File: config.mk
export PLATFORM = asap7
export DESIGN_NAME = addsub_serial_ctrl
export DESIGN_NICKNAME = d
export VERILOG_FILES = /design/src/rtl/addsub_serial_ctrl_pkg.sv /design/src/rtl/addsub_serial_ctrl_fa_bit.sv /design/src/rtl/addsub_serial_ctrl.sv
export SDC_FILE = /design/constraint.sdc
export NUM_CORES = 1
export LEC_CHECK = 0
export BUFFER_PORTS_ARGS = -buffer_cell BUFx2_ASAP7_75t_R
export CORE_MARGIN = 2
export CORE_UTILIZATION = 45
export CORNER = TC
export DETAILED_ROUTE_END_ITERATION = 7
export PLACE_DENSITY = 0.7
export RECOVER_POWER = 50
export SLEW_MARGIN = 10
export SYNTH_ARGS = -nofsm -noshare
export SYNTH_HDL_FRONTEND = slang
export SYNTH_SLANG_ARGS = --single-unit
File: constraint.sdc
# times in ps, capacitances in fF
create_clock -name clk -period 500 [get_ports clk]
set_clock_uncertainty 15 [all_clocks]
set_input_delay 25 -clock clk [delete_from_list [all_inputs] [get_ports clk]]
set_output_delay 25 -clock clk [all_outputs]
set_load 1 [all_outputs]
File: src/rtl/addsub_serial_ctrl_pkg.sv
// Shared definitions for the bit-serial add/subtract controller:
// FSM state encoding, opcode values and the bit-index width helper.
package addsub_serial_ctrl_pkg;

  typedef enum logic [1:0] {
    ST_IDLE = 2'd0,
    ST_ADD  = 2'd1,
    ST_EAC  = 2'd2,
    ST_FIN  = 2'd3
  } state_e;

  localparam logic OP_ADD = 1'b0;
  localparam logic OP_SUB = 1'b1;

  // Width of the bit-index counter; never narrower than one bit.
  function automatic int cnt_width(input int w);
    if (w <= 2) return 1;
    return $clog2(w);
  endfunction

endpackage

File: src/rtl/addsub_serial_ctrl_fa_bit.sv
// One-bit full-adder stage with a registered carry. The carry can be
// cleared (start of a pass) or advanced (one bit processed this cycle).
module serial_fa_bit (
  input  logic clk,
  input  logic rst,
  input  logic a_bit,
  input  logic b_bit,
  input  logic carry_en,
  input  logic carry_clr,
  output logic sum_bit,
  output logic carry
);

  logic carry_q;
  logic carry_d;
  logic cout;

  assign sum_bit = a_bit ^ b_bit ^ carry_q;
  assign cout    = (a_bit & b_bit) | (carry_q & (a_bit ^ b_bit));
  assign carry   = carry_q;

  // Next carry: clear wins over advance; otherwise hold.
  always_comb begin
    carry_d = carry_q;
    if (carry_clr)     carry_d = 1'b0;
    else if (carry_en) carry_d = cout;
  end

  // Carry register, cleared by the asynchronous active-low reset.
  always_ff @(posedge clk or negedge rst) begin
    if (!rst) carry_q <= 1'b0;
    else      carry_q <= carry_d;
  end

endmodule

File: src/rtl/addsub_serial_ctrl.sv
// Bit-serial add/subtract sequencer. Operands are latched on an accepted
// start, processed LSB first through one full-adder stage, and subtraction
// uses ones-complement with an end-around-carry (+1) pass. Results are
// presented as magnitude plus sign together with a one-cycle done pulse.
//
// Handshake: start is only looked at while busy is low (IDLE). busy rises
// the cycle after the accepting edge and stays high through the done cycle
// (the FIN state); it drops the cycle after done, and a new start may be
// accepted in that very cycle. abort cancels any active operation with no
// done pulse and leaves sum/co/neg untouched.
module addsub_serial_ctrl
  import addsub_serial_ctrl_pkg::*;
#(
  parameter int WIDTH = 4
) (
  input  logic             clk,
  input  logic             rst,
  input  logic             start,
  input  logic             op_sub,
  input  logic [WIDTH-1:0] a,
  input  logic [WIDTH-1:0] b,
  input  logic             abort,
  output logic             busy,
  output logic             done,
  output logic [WIDTH-1:0] sum,
  output logic             co,
  output logic             neg
);

  localparam int CW = cnt_width(WIDTH);
  localparam logic [CW-1:0] LAST_IDX = CW'(WIDTH - 1);

  state_e           state_q, state_d;
  logic             op_q, op_d;
  logic [WIDTH-1:0] a_sh_q, a_sh_d;
  logic [WIDTH-1:0] b_sh_q, b_sh_d;
  logic [WIDTH-1:0] res_q, res_d;
  logic [CW-1:0]    idx_q, idx_d;
  logic [WIDTH-1:0] sum_q, sum_d;
  logic             co_q, co_d;
  logic             neg_q, neg_d;
  logic             done_q, done_d;
  logic             busy_q;

  logic             fa_a, fa_b;
  logic             fa_sum, fa_carry, fa_cout;
  logic             carry_en, carry_clr;
  logic [WIDTH-1:0] shifted;
  logic             last_bit;

  serial_fa_bit u_fa (
    .clk       (clk),
    .rst       (rst),
    .a_bit     (fa_a),
    .b_bit     (fa_b),
    .carry_en  (carry_en),
    .carry_clr (carry_clr),
    .sum_bit   (fa_sum),
    .carry     (fa_carry)
  );

  // Carry out of the bit being processed this cycle.
  assign fa_cout  = (fa_a & fa_b) | (fa_carry & (fa_a ^ fa_b));
  // New sum bit enters at the MSB so the first (LSB) bit lands at bit 0.
  assign shifted  = {fa_sum, res_q[WIDTH-1:1]};
  assign last_bit = (idx_q == LAST_IDX);

  // Adder operand select: operands in ADD, result +1 (carry-in on bit 0) in EAC.
  always_comb begin
    fa_a = 1'b0;
    fa_b = 1'b0;
    case (state_q)
      ST_ADD: begin
        fa_a = a_sh_q[0];
        fa_b = b_sh_q[0];
      end
      ST_EAC: begin
        fa_a = res_q[0];
        fa_b = (idx_q == '0);
      end
      default: begin
        fa_a = 1'b0;
        fa_b = 1'b0;
      end
    endcase
  end

  // Next-state, datapath and output-formatting logic.
  always_comb begin
    state_d   = state_q;
    op_d      = op_q;
    a_sh_d    = a_sh_q;
    b_sh_d    = b_sh_q;
    res_d     = res_q;
    idx_d     = idx_q;
    sum_d     = sum_q;
    co_d      = co_q;
    neg_d     = neg_q;
    carry_en  = 1'b0;
    carry_clr = 1'b0;

    case (state_q)
      ST_IDLE: begin
        if (start && !abort) begin
          op_d      = op_sub;
          a_sh_d    = a;
          b_sh_d    = (op_sub == OP_SUB) ? ~b : b;
          idx_d     = '0;
          carry_clr = 1'b1;
          state_d   = ST_ADD;
        end
      end

      ST_ADD: begin
        if (abort) begin
          state_d = ST_IDLE;
        end else begin
          carry_en = 1'b1;
          a_sh_d   = a_sh_q >> 1;
          b_sh_d   = b_sh_q >> 1;
          res_d    = shifted;
          if (last_bit) begin
            idx_d = '0;
            if (op_q == OP_SUB && fa_cout) begin
              // A > B: the ones-complement sum needs the end-around +1.
              carry_clr = 1'b1;
              state_d   = ST_EAC;
            end else begin
              state_d = ST_FIN;
              if (op_q == OP_ADD) begin
                sum_d = shifted;
                co_d  = fa_cout;
                neg_d = 1'b0;
              end else if (&shifted) begin
                // All-ones is negative zero (A == B): report plain zero.
                sum_d = '0;
                co_d  = 1'b0;
                neg_d = 1'b0;
              end else begin
                sum_d = ~shifted;
                co_d  = 1'b0;
                neg_d = 1'b1;
              end
            end
          end else begin
            idx_d = idx_q + CW'(1);
          end
        end
      end

      ST_EAC: begin
        if (abort) begin
          state_d = ST_IDLE;
        end else begin
          carry_en = 1'b1;
          res_d    = shifted;
          if (last_bit) begin
            // Final carry of the +1 pass is discarded.
            idx_d   = '0;
            state_d = ST_FIN;
            sum_d   = shifted;
            co_d    = 1'b0;
            neg_d   = 1'b0;
          end else begin
            idx_d = idx_q + CW'(1);
          end
        end
      end

      ST_FIN: begin
        state_d = ST_IDLE;
      end

      default: begin
        state_d = ST_IDLE;
      end
    endcase

    done_d = (state_d == ST_FIN);
  end

  // State, shift registers and registered outputs.
  always_ff @(posedge clk or negedge rst) begin
    if (!rst) begin
      state_q <= ST_IDLE;
      op_q    <= OP_ADD;
      a_sh_q  <= '0;
      b_sh_q  <= '0;
      res_q   <= '0;
      idx_q   <= '0;
      sum_q   <= '0;
      co_q    <= 1'b0;
      neg_q   <= 1'b0;
      done_q  <= 1'b0;
      busy_q  <= 1'b0;
    end else begin
      state_q <= state_d;
      op_q    <= op_d;
      a_sh_q  <= a_sh_d;
      b_sh_q  <= b_sh_d;
      res_q   <= res_d;
      idx_q   <= idx_d;
      sum_q   <= sum_d;
      co_q    <= co_d;
      neg_q   <= neg_d;
      done_q  <= done_d;
      busy_q  <= (state_d != ST_IDLE);
    end
  end

  assign busy = busy_q;
  assign done = done_q;
  assign sum  = sum_q;
  assign co   = co_q;
  assign neg  = neg_q;

endmodule
## Yosys cells after proc, flatten, opt, wreduce, memory -nomap -nowiden

Cells that the tools add are included.

| cells by class | value |
|---|---|
| add/sub/neg operators | 1 |
| eq/ne operators | 12 |
| multiply operators | 0 |
| mux-type cells | 50 |
| reduce and logical (&&, ||, !) cells | 17 |
| bitwise logic cells | 8 |
| div/mod/pow operators | 0 |
| $lt $le $gt $ge | 0 |
| shift-type cells | 0 |

Operators with widths:

| cell | count |
|---|---|
| $mux 4 | 12 |
| $pmux 4 s2 | 3 |
| $mux 1 | 20 |
| $mux 2 | 8 |
| $ne 2x2->1 const B | 7 |
| $pmux 1 s2 | 5 |
| $reduce_bool 2->1 | 5 |
| $eq 2x2->1 const B | 4 |
| $not 4->4 | 2 |
| $pmux 2 s4 | 1 |
| $reduce_and 3->1 | 2 |
| $reduce_and 6->1 | 1 |
| $logic_not 2->1 | 2 |
| $pmux 2 s2 | 1 |
| $reduce_and 2->1 | 2 |
| $reduce_and 4->1 | 1 |
| $add 2x1->2 const B | 1 |
| $and 1x1->1 | 2 |
| $eq 2x1->1 const B | 1 |
| $logic_and 1x1->1 | 2 |
| $reduce_or 2->1 | 1 |
| $xor 1x1->1 | 2 |
| $logic_not 1->1 | 1 |
| $not 1->1 | 1 |
| $or 1x1->1 | 1 |

| word-level totals | value |
|---|---|
| bits of input ports | 13 |
| bits in read-only memories | 0 |
| bits in registers | 26 |
| output and inout bits | 8 |
| latch bits | 0 |
| memories kept | 0 |
| memory bits (writable) | 0 |

## Logic depth before layout (Yosys ltp)

Gate-level depths: netlist (run 1).

| logic depth | value |
|---|---|
| depth after elaboration | 11 |
| gate-level depth with buffers | 10 |
| depth with buffers taken out | 8 |

## Modules after synthesis

From an unflattened synthesis (run 1), not the netlist that was laid out.

| unflattened totals | value |
|---|---|
| cell total of the unflattened synthesis | 158 |
| area, all modules | 23.241 um2 |

Modules (own cells, without submodules):

| module | seq. area each (um2) | cells each | area each (um2) | instances |
|---|---|---|---|---|
| addsub_serial_ctrl | 9.477 | 149 | 22.191 | 1 |
| serial_fa_bit | 0.379 | 9 | 1.050 | 1 |

## Least setup slack after synthesis (run 1)

No wires, ideal clock.

| timing | value |
|---|---|
| path type | reg-to-reg |
| start | register state_q[1] |
| end | register sum_q[3] (netlist: sum[3]) |
| required time | 457.4 ps |
| library setup time | 27.6 ps |
| arrival time | 370.1 ps |
| cell stages (with the launch flop) | 9 |
| setup slack | 87.3 ps |
| clock period less this slack | 412.7 ps |
| buffers on the path | 1 |
| path through | DFFASRHQNx1 BUFx2 NAND2x1 OA22x2 FAx1 INVx1 OR4x1 OA211x2 OAI22x1 |

| on the way | value |
|---|---|
| cells in the longest elaborated chain, start to end | 11 |
| elaborated cells between the ends (all ways) | 27 |
| those cells by class | 7 x eq/ne; 10 x mux; 6 x bitwise; 4 x reduce/logical |

RTL lines:

| item | line | source |
|---|---|---|
| start, declared | addsub_serial_ctrl.sv:33 | `state_e state_q, state_d;` |
| start signal, assigned | addsub_serial_ctrl.sv:197 | `state_q <= state_d;` |
| $eq 2x2->1 / $eq 2x1->1 (equally long branches) | addsub_serial_ctrl.sv:72 | `case (state_q)` |
| $pmux 1 s2 | addsub_serial_ctrl.sv:72 |  |
| $xor 1x1->1 (*) (2 in a row) | addsub_serial_ctrl_fa_bit.sv:18 | `assign sum_bit = a_bit ^ b_bit ^ carry_q;` |
| via fa_sum | addsub_serial_ctrl.sv:46 | `logic fa_sum, fa_carry, fa_cout;` |
| $reduce_and 4->1 / $not 4->4 (equally long branches) | addsub_serial_ctrl.sv:134, addsub_serial_ctrl.sv:140 |  |
| $mux 4 | addsub_serial_ctrl.sv:134 | `end else if (&shifted) begin` |
| $mux 4 | addsub_serial_ctrl.sv:130 | `if (op_q == OP_ADD) begin` |
| $mux 4 | addsub_serial_ctrl.sv:124 | `if (op_q == OP_SUB && fa_cout) begin` |
| $mux 4 | addsub_serial_ctrl.sv:122 | `if (last_bit) begin` |
| $mux 4 | addsub_serial_ctrl.sv:115 | `if (abort) begin` |
| $pmux 4 s2 (*) | addsub_serial_ctrl.sv:102 | `case (state_q)` |
| end signal, assigned | addsub_serial_ctrl.sv:203 | `sum_q <= sum_d;` |
| end, declared | addsub_serial_ctrl.sv:39 | `logic [WIDTH-1:0] sum_q, sum_d;` |

Mark *: on every way through the listed nets, which the timed path passes. The rest lies on a longest branch. The select of a mux whose other input is x is not followed.
A chain may end at the register's enable or synchronous reset.

## Worst setup path after layout (run 1)

| timing | value |
|---|---|
| start | register state_q[0] |
| end | register sum_q[3] (netlist: sum[3]) |

The elaborated chain is that of the path after synthesis.

==> flow_summary.ini, run 1 <==
[status]
status = complete, no violations

[drt]
wl_per_cell_um = 1.62
dr.pass1.iters = 4
wl_m3_um = 204
vias = 1690
drc = 0
wl_m2_um = 161
dr.first_iter.drc_count = 31
vias_per_cell = 6.45
wl_m4_um = 43
wl_um = 424
ant_nets = 0

[power]
p_int_uw = 138
swShare_pct = 36.2
total_power_uw = 217
seq_power_share_pct = 47.5
p_comb_share_pct = 38.1
p_leak_nw = 17.5
power.clock.fraction_pct = 14.4
vdd_drop_max_uv = 1520
power.switching_uw = 78.4
power.density_mw_per_mm2 = 7930

[floorplan]
core_area_um2 = 47.7
die_h_um = 11.1
num_rows = 25
fp.dieW_um = 11.1
start_util_pct = 48.0
die-area_um2 = 124
pin_count = 21

[worst_setup_path]
path_class = reg2reg
critPathBufInv = 1
crit_arrival_ps = 454
startpoint_type = flop
critPathSlowestCell = DFFASRHQNx1
max_stage_delay_ps = 111
path_delay_family = flip-flops
required_ps = 516
cp_cell_sequence = INVx2 > NAND2x1 > OA22x2 > FAx1 > OR5x1 > OA211x2 > OAI22x1
cp_max_fo = 14
endpoint_kind = flop

[clock_tree]
ctsRootBufferMaster = BUFx2
clk_latency_ps = 50
clock-sinks = 26
cts_made_buffers = 3
clk_pin_slew_ps = 44
clockBufferDepth = 2
htree_levels = 1
cts_resized = 0
cts_tree = done

[placement]
numPortBuffers = 20
dp_slack_ps = 72.7
post_dp_cell_area_um2 = 26.0
hpwlAfterDp_um = 322
gp_congestion = 0.512

[layout]
fin_area_um2 = 27.3
area_delta_synth_final_pct = 19.2
diodes = 0
nNetsFinal = 227
fill_cells = 256
multiInputGateArea_um2 = 10.8
drive_gt1_share_pct = 32.5
seq_area_um2 = 9.86

[logic_synthesis]
syn_inst = 159
ys_warn_count = 1
seq_area_frac_synth_pct = 43.0
yosysUniqueCellTypes = 31
synth_seq_cells = 26
synth_ff_type = DFFASRHQNx1
syn_avg_cell_area_um2 = 0.144
synth_area_um2 = 22.9
async_flop_share_pct = 100

[timing]
drv_slew = 0
fmaxAchievable_mhz = 2280
finalSetupViolCount = 0
whs_ps = 0.906
hold_viol_final = 0
worst_slack_ps = 61.7
layout_min_cycle_time_ps = 438
fin_crit_sh_pct = 87.7
worst_pin_slew_ps = 115
relSlewSlack_pct = 64.0
tns_ps = 0
rsz0062_at_grt = no

[global_route]
grt_pass1_wl_um = 716
first_global_vias = 1499
grt_max_degree = 27
grt.total_usage_pct = 4.29
grt_overflow = 0

[min_path]
hp-class = in2async

[flow_run]
drv_cap = 0
-- state kept, by name (all words and copies together), names as in the netlist --
name and cells:
a_sh_q 4, b_sh_q 4, busy 1, co 1
done 1, idx_q 2, neg 1, op_q 1
res_q 4, state_q 2, sum 4, u_fa.carry 1
-- per-stage QoR --
step                std cells  util (%)
finish                    262      57.2
floorplan                 184         -
global route              262      57.2
global placement          245      54.4
CTS                       261      57.0
detailed placement        245      54.4
-- routing by layer --
metal  global-route usage, %  part of all wire, %  up-vias
M1                         -                    -      638
M2                      10.2                   38      927
M3                      8.08                   48      110
M4                      1.43                   10       15
M5                      1.07                  3.5        0
M6                         0                    0        0
M7                         0                    0        -
-- path summary, 6_finish.rpt --
| path | start | endpoint | slack, ps | cells after the start |
|---|---|---|---|---|
| max | state_q[0]$_DFF_PN0_ | sum[3]$_DFFE_PN0P_ | 62 | 7 |
| min | rst | res_q[0]$_DFFE_PN0P_ | 0.9 | 3 |
| max reg2reg | state_q[0]$_DFF_PN0_ | sum[3]$_DFFE_PN0P_ | 62 | 7 |
| min reg2reg | neg$_DFFE_PN0P_ | neg$_DFFE_PN0P_ | 40 | 1 |
| max in group asynchronous | rst | idx_q[0]$_DFFE_PN0P_ | 441 | 3 |
| min in group clk | a[1] | a_sh_q[1]$_DFFE_PN0P_ | 6 | 5 |
-- tightest hold or removal path, cell delays in order --
cell and delay, ps:
BUFx2 13, BUFx2 16, BUFx2 55
-- synth_stat cells (4+ instances only) --
master / n / area, um^2
OA21x2: 5 / 0.510
OAI21x1: 6 / 0.700
OAI22x1: 5 / 0.729
OR4x1: 5 / 0.510
OR3x1: 6 / 0.525
OA211x2: 11 / 1.28
BUFx6f: 4 / 0.583
OR5x1: 5 / 0.583
AOI21x1: 6 / 0.700
INVx1: 19 / 0.831
NOR2x1: 6 / 0.525
DFFASRHQNx1: 26 / 9.86
AND3x1: 7 / 0.612
AO21x1: 12 / 1.05
NAND2x1: 6 / 0.525
BUFx3: 4 / 0.350
-- repair_timing --
item,CTS,global route
setup buffers,0,0
hold buffers,12,1
setup endpoints to repair,0,0
hold endpoints to repair,34,1
-- placed cells by master, fill, tap and decap left out, drive strengths merged --
| cell | netlist | layout |
|---|---|---|
| OAI22 | 5 | 5 |
| NOR2 | 7 | 7 |
| BUF | 12 | 40 |
| AND4 | 3 | 3 |
| AO21 | 12 | 12 |
| OA21 | 5 | 5 |
| OAI21 | 6 | 6 |
| XOR2 | 3 | 3 |
| OR4 | 6 | 6 |
| INV | 21 | 21 |
| AO221 | 1 | 1 |
| FA | 1 | 1 |
| NAND2 | 6 | 6 |
| OA22 | 1 | 1 |
| AND3 | 7 | 7 |
| OR2 | 3 | 3 |
| DFFASRHQN | 26 | 26 |
| TIEHI | 1 | 26 |
| OA211 | 11 | 11 |
| AO22 | 3 | 3 |
| AOI21 | 6 | 6 |
| OR3 | 6 | 6 |
| XNOR2 | 2 | 2 |
| OR5 | 5 | 5 |
-- layout make-up --
type,instances,area share [%]
multi-input cells,99,39.5
flip-flops and latches,26,36.1
repair buffers,36,9.98
well taps,50,5.34
tie cells,26,4.16
inverters,21,3.52
clock buffers,4,1.44
-- power groups by stage --
stage	clock (mW)	sequential, mW	combinational (mW)
after global placement	0	0.104	0.0804
after detailed placement	0	0.105	0.0812
final	0.0312	0.103	0.0826
after global routing	0.0337	0.105	0.0879
after floorplan	0	0.0972	0.0740
after CTS	0.0319	0.103	0.0830
-- logic make-up (layout without fill, tap and decap cells) --
kind of cell               count (synthesis)  after routing  share of synthesized area [%]
AOI/OAI and AO/OA                         50             50                           24.7
xor gates and xnor gates                   5              5                           3.50
adders and majority gates                  1              1                          0.891
buffers and inverters                     33             61                           9.74
DFF                                       26             26                           43.0
other                                      1             26                          0.191
and+or+nand+nor                           43             43                           18.0
No activity file was read; power rests on OpenSTA's default activity.
==> run 2, diff against run 1 <==
--- a/config.mk
+++ b/config.mk
@@ -15,4 +15,6 @@
 export SLEW_MARGIN = 10
 export SYNTH_ARGS = -nofsm -noshare
 export SYNTH_HDL_FRONTEND = slang
+export SYNTH_HIERARCHICAL = 1
+export SYNTH_MINIMUM_KEEP_SIZE = 0
 export SYNTH_SLANG_ARGS = --single-unit
==> flow_summary.ini, run 2 <==
[layout]
mostFrequentLayoutCells = BUFx2, DFFASRHQNx1, TIEHIx1
nNetsFinal = 230
fin_cells = 267
area_delta_synth_final_pct = 20.4
final_core_util_pct = 55.9
drive_gt1_share_pct = 39.1
diodes = 0
layout_commonest_cell = BUFx2
fill_cells = 249

[worst_setup_path]
path_class = reg2reg
endpoint_kind = flop
crit_arrival_ps = 420
required_ps = 518
startpoint_type = flop
cp_max_fo = 11

[placement]
placed_cells = 247
numPortBuffers = 20
hpwlAfterDp_um = 307
gp_congestion = 0.513
dp_slack_ps = 103

[timing]
rsz0062_at_grt = no
layout_min_cycle_time_ps = 402
relSlewSlack_pct = 64.2
worst_pin_slew_ps = 115
finalSetupViolCount = 0
hold_viol_final = 4
tns_ps = 0
whs_ps = -0.120
fin_crit_sh_pct = 80.3
drv_slew = 0
worst_slack_ps = 98.3
fmaxAchievable_mhz = 2490

[clock_tree]
clk_pin_slew_ps = 45
clock-sinks = 26
cts_resized = 0
ctsRootBufferMaster = BUFx2
htree_levels = 1
clk_latency_ps = 52
clockBufferDepth = 2
cts_tree = done
cts_made_buffers = 3

[power]
vdd_drop_max_uv = 1300
p_leak_nw = 18.8
power.density_mw_per_mm2 = 6670

[floorplan]
core_area_um2 = 50.0
die_h_um = 11.2
die-area_um2 = 125
pin_count = 21
fp.dieW_um = 11.2
num_rows = 26
start_util_pct = 46.4

[status]
status = finished, violations left
violations = negative hold slack

[logic_synthesis]
synth_top_area_share_pct = 42.4
synth_seq_cells = 26
ys_warn_count = 33
seq_area_frac_synth_pct = 42.4
synth_ff_type = DFFASRHQNx1
yosysUniqueCellTypes = 32
synth_common_cells = DFFASRHQNx1, INVx1, OA21x2, AOI21x1, NAND2x1
syn_avg_cell_area_um2 = 0.147
async_flop_share_pct = 100
yosys.area.top_type = DFFASRHQNx1
yosysMostFrequentCell = DFFASRHQNx1
synth_area_um2 = 23.2
syn_inst = 158
synth.area.top_cells = DFFASRHQNx1, AOI21x1, OA21x2

[drt]
dr.pass1.iters = 4
dr.first_iter.drc_count = 57
wl_um = 404
ant_nets = 0
vias = 1519
wl_per_cell_um = 1.51
vias_per_cell = 5.69
drc = 0

[flow_run]
drv_cap = 0

[min_path]
hp-class = in2async

[global_route]
first_global_vias = 1441
grt_overflow = 0
grt_max_degree = 27
grt_pass1_wl_um = 657
grt.total_usage_pct = 4.02
run 2: changes by cell type after synthesis, moves of 4 or more:
cell / previous run / this run
AND2x2: 0 / 6
AO21x1: 12 / 7
AOI211x1: 0 / 4
AOI21x1: 6 / 12
BUFx3: 4 / 0
NAND2x1: 6 / 12
OA211x2: 11 / 5
OA21x2: 5 / 13
OAI21x1: 6 / 1
OR3x1: 6 / 2
OR5x1: 5 / 0
run 2: worst max-delay path, cell delays in order (launching register included):
cell and delay, ps:
DFFASRHQNx1 107, INVx3 33, NAND2x2 35, OAI22x1 23, INVx1 18, FAx1 74
INVx1 19, OR4x1 21, AOI221x1 17, AOI21x1 18
run 2: what timing repair did:
action	in CTS	in global routing
endpoints found under the hold margin	38	0
hold buffers	16	0
setup buffers	0	0
run 2: per-stage QoR:
stage               total power [mW]  instance area (um^2)
detailed placement             0.155                  26.4
global route                   0.194                  28.0
finish                         0.187                  28.0
CTS                            0.187                  28.0
global placement               0.153                  26.4
floorplan                      0.142                  24.3
run 2: cell families (layout without fill, tap and decap cells):
group	Yosys count	in the layout	share of synthesized area (%)
compound gates	51	51	25.7
simple gates	39	39	16.0
buf+inv	30	63	8.53
flops	26	26	42.4
xor+xnor	8	8	5.52
fa+ha+maj	2	2	1.44
other cells	2	26	0.376
run 2: report_power, final:
part | internal, mW | switching (mW)
combinational | 0.0352 | 0.0299
sequential | 0.0731 | 0.0164
clock | 0.0130 | 0.0191
run 2: final timing paths:
path / from / to / slack [ps] / depth (start not counted)
max: state_q[0]$_DFF_PN0_ / neg$_DFFE_PN0P_ / 98 / 9
min: rst / co$_DFFE_PN0P_ / -0.1 / 3
max reg2reg: state_q[0]$_DFF_PN0_ / neg$_DFFE_PN0P_ / 98 / 9
min reg2reg: sum[0]$_DFFE_PN0P_ / sum[0]$_DFFE_PN0P_ / 41 / 1
max in group asynchronous: rst / b_sh_q[0]$_DFFE_PN0P_ / 443 / 3
min in group clk: abort / idx_q[0]$_DFFE_PN0P_ / 7 / 3
run 2: cell type report:
class | count | area (um^2) | share of cell area (%)
Clock buffer | 4 | 0.394 | 1.41
Multi-Input combinational cell | 100 | 11.3 | 40.4
Timing Repair Buffer | 36 | 2.62 | 9.38
Tie cell | 26 | 1.14 | 4.06
Sequential cell | 26 | 9.86 | 35.2
Inverter | 23 | 1.14 | 4.06
Tap cell | 52 | 1.52 | 5.42
run 2: routing by layer:
| layer | up-vias | wire length (um) | track usage, % |
|---|---|---|---|
| M1 | 613 | - | - |
| M2 | 842 | 163 | 8.26 |
| M3 | 55 | 197 | 8.03 |
| M4 | 9 | 31 | 1.81 |
| M5 | 0 | 11 | 1.46 |
| M6 | 0 | 0 | 0 |
| M7 | - | 0 | 0 |
==> run 3, diff against run 2 <==
==> constraint.sdc (replaced) <==
# times in ps, capacitances in fF
create_clock -name clk -period 420 [get_ports clk]
set_clock_uncertainty 15 [all_clocks]
set_input_delay 21 -clock clk [delete_from_list [all_inputs] [get_ports clk]]
set_output_delay 21 -clock clk [all_outputs]
set_load 1 [all_outputs]
==> flow_summary.ini, run 3 (synthesis gave the netlist of run 2 again) <==
[placement]
numPortBuffers = 20
placed_cells = 250
gp_congestion = 0.518
hpwlAfterDp_um = 305

[drt]
wl_m4_um = 45
wl_per_cell_um = 1.48
vias = 1579
vias_per_cell = 5.83
highest-signal-layer = M5
ant_nets = 0
wl_m2_um = 144
dr.first_iter.drc_count = 29
dr.pass1.iters = 3
drc = 0
wl_um = 401
wl_m3_um = 202

[layout]
nNetsFinal = 235
mostFrequentLayoutCells = BUFx2, DFFASRHQNx1, TIEHIx1
fin_cells = 271
diodes = 0
layout_commonest_cell = BUFx2
drive_gt1_share_pct = 40.2
area_delta_synth_final_pct = 21.4
fill_cells = 274

[clock_tree]
clk_latency_ps = 50
clock-sinks = 26
ctsRootBufferMaster = BUFx2
clockBufferDepth = 2
clk_pin_slew_ps = 41
cts_setup_buffers = 0
cts_tree = done
cts_made_buffers = 3
htree_levels = 1
cts_resized = 0

[timing]
drv_slew = 0
fin_crit_sh_pct = 91.7
fmaxAchievable_mhz = 2600
worst_pin_slew_ps = 111
tns_ps = 0
relSlewSlack_pct = 65.3
finalSetupViolCount = 0
rsz0062_at_grt = no
hold_viol_final = 0
layout_min_cycle_time_ps = 385

[floorplan]
core_area_um2 = 50.0
pin_count = 21
num_rows = 26
fp.dieW_um = 11.2
start_util_pct = 46.4
die_h_um = 11.2
die-area_um2 = 125

[power]
vdd_drop_max_uv = 1680
power.density_mw_per_mm2 = 7600
p_leak_nw = 19.0

[worst_setup_path]
crit_arrival_ps = 402
endpoint_kind = flop
cp_max_fo = 9
required_ps = 437
startpoint_type = flop
path_class = reg2reg

[global_route]
grt_pass1_wl_um = 666
grt_max_degree = 27
first_global_vias = 1510
grt_overflow = 0
grt.total_usage_pct = 4.02

[status]
status = complete, no violations

[min_path]
hp-class = in2reg

[flow_run]
drv_cap = 0
## run 3: worst max-delay path, stage by stage (launching register included)
cell and delay (ps):
DFFASRHQNx1 110, INVx6 26, AND4x1 33, AO21x2 20
INVx1 14, FAx1 72, INVx1 19, OR4x1 21
AOI221x1 18, AOI21x1 18
## run 3: timing repair
action / 4_1_cts / 5_1_grt
endpoints found under the hold margin: 38 / 0
hold buffers: 18 / 0
setup endpoints to repair: 0 / 0
## run 3: final cells by class
class                           instances  area [um^2]  share of cell area (%)
Sequential cell                        26         9.86                    34.9
Tie cell                               26         1.14                    4.03
Tap cell                               52         1.52                    5.37
Multi-Input combinational cell        100         11.3                    40.1
Timing Repair Buffer                   41         3.03                    10.7
Clock buffer                            3        0.219                   0.775
Inverter                               23         1.14                    4.03
## run 3: worst paths after layout
kind / startpoint / depth (start not counted) / endpoint / slack, ps
max in group asynchronous: rst / 4 / res_q[0]$_DFFE_PN0P_ / 349
setup reg to reg: state_q[1]$_DFF_PN0_ / 9 / neg$_DFFE_PN0P_ / 35
setup / recovery: state_q[1]$_DFF_PN0_ / 9 / neg$_DFFE_PN0P_ / 35
min in group asynchronous: rst / 4 / done$_DFF_PN0_ / 12
hold reg to reg: sum[2]$_DFFE_PN0P_ / 1 / sum[2]$_DFFE_PN0P_ / 40
hold / removal: abort / 4 / state_q[1]$_DFF_PN0_ / 6
## run 3: where the power goes
part	internal, mW	switching (mW)	total (mW)	leakage [nW]
sequential	0.0871	0.0176	0.105	4.61
combinational	0.0437	0.0378	0.0815	14.2
clock	0.00751	0.0206	0.0281	0.205
total	0.138	0.0760	0.214	19.0
## run 3: per-stage QoR
step | total power [mW] | util [%] | instance area (um^2) | setup slack (ps) | hold WS [ps]
5_1_grt | 0.223 | 56.4 | 28.2 | 24.3 | 4.16
2_1_floorplan | 0.169 | - | 24.3 | 81.9 | -15.2
3_3_place_gp | 0.185 | 53.3 | 26.7 | 44.3 | 27.8
6_report | 0.214 | 56.4 | 28.2 | 34.8 | 6.27
4_1_cts | 0.216 | 56.4 | 28.2 | 35.7 | 4.52
3_5_place_dp | 0.186 | 53.3 | 26.7 | 38.5 | 28.2
## run 3: per-layer routing
metal | up-vias | global-route usage [%]
M7 | - | 0
M6 | 0 | 0
M5 | 0 | 1.33
M4 | 9 | 1.94
M3 | 82 | 8.38
M2 | 866 | 7.87
M1 | 622 | -
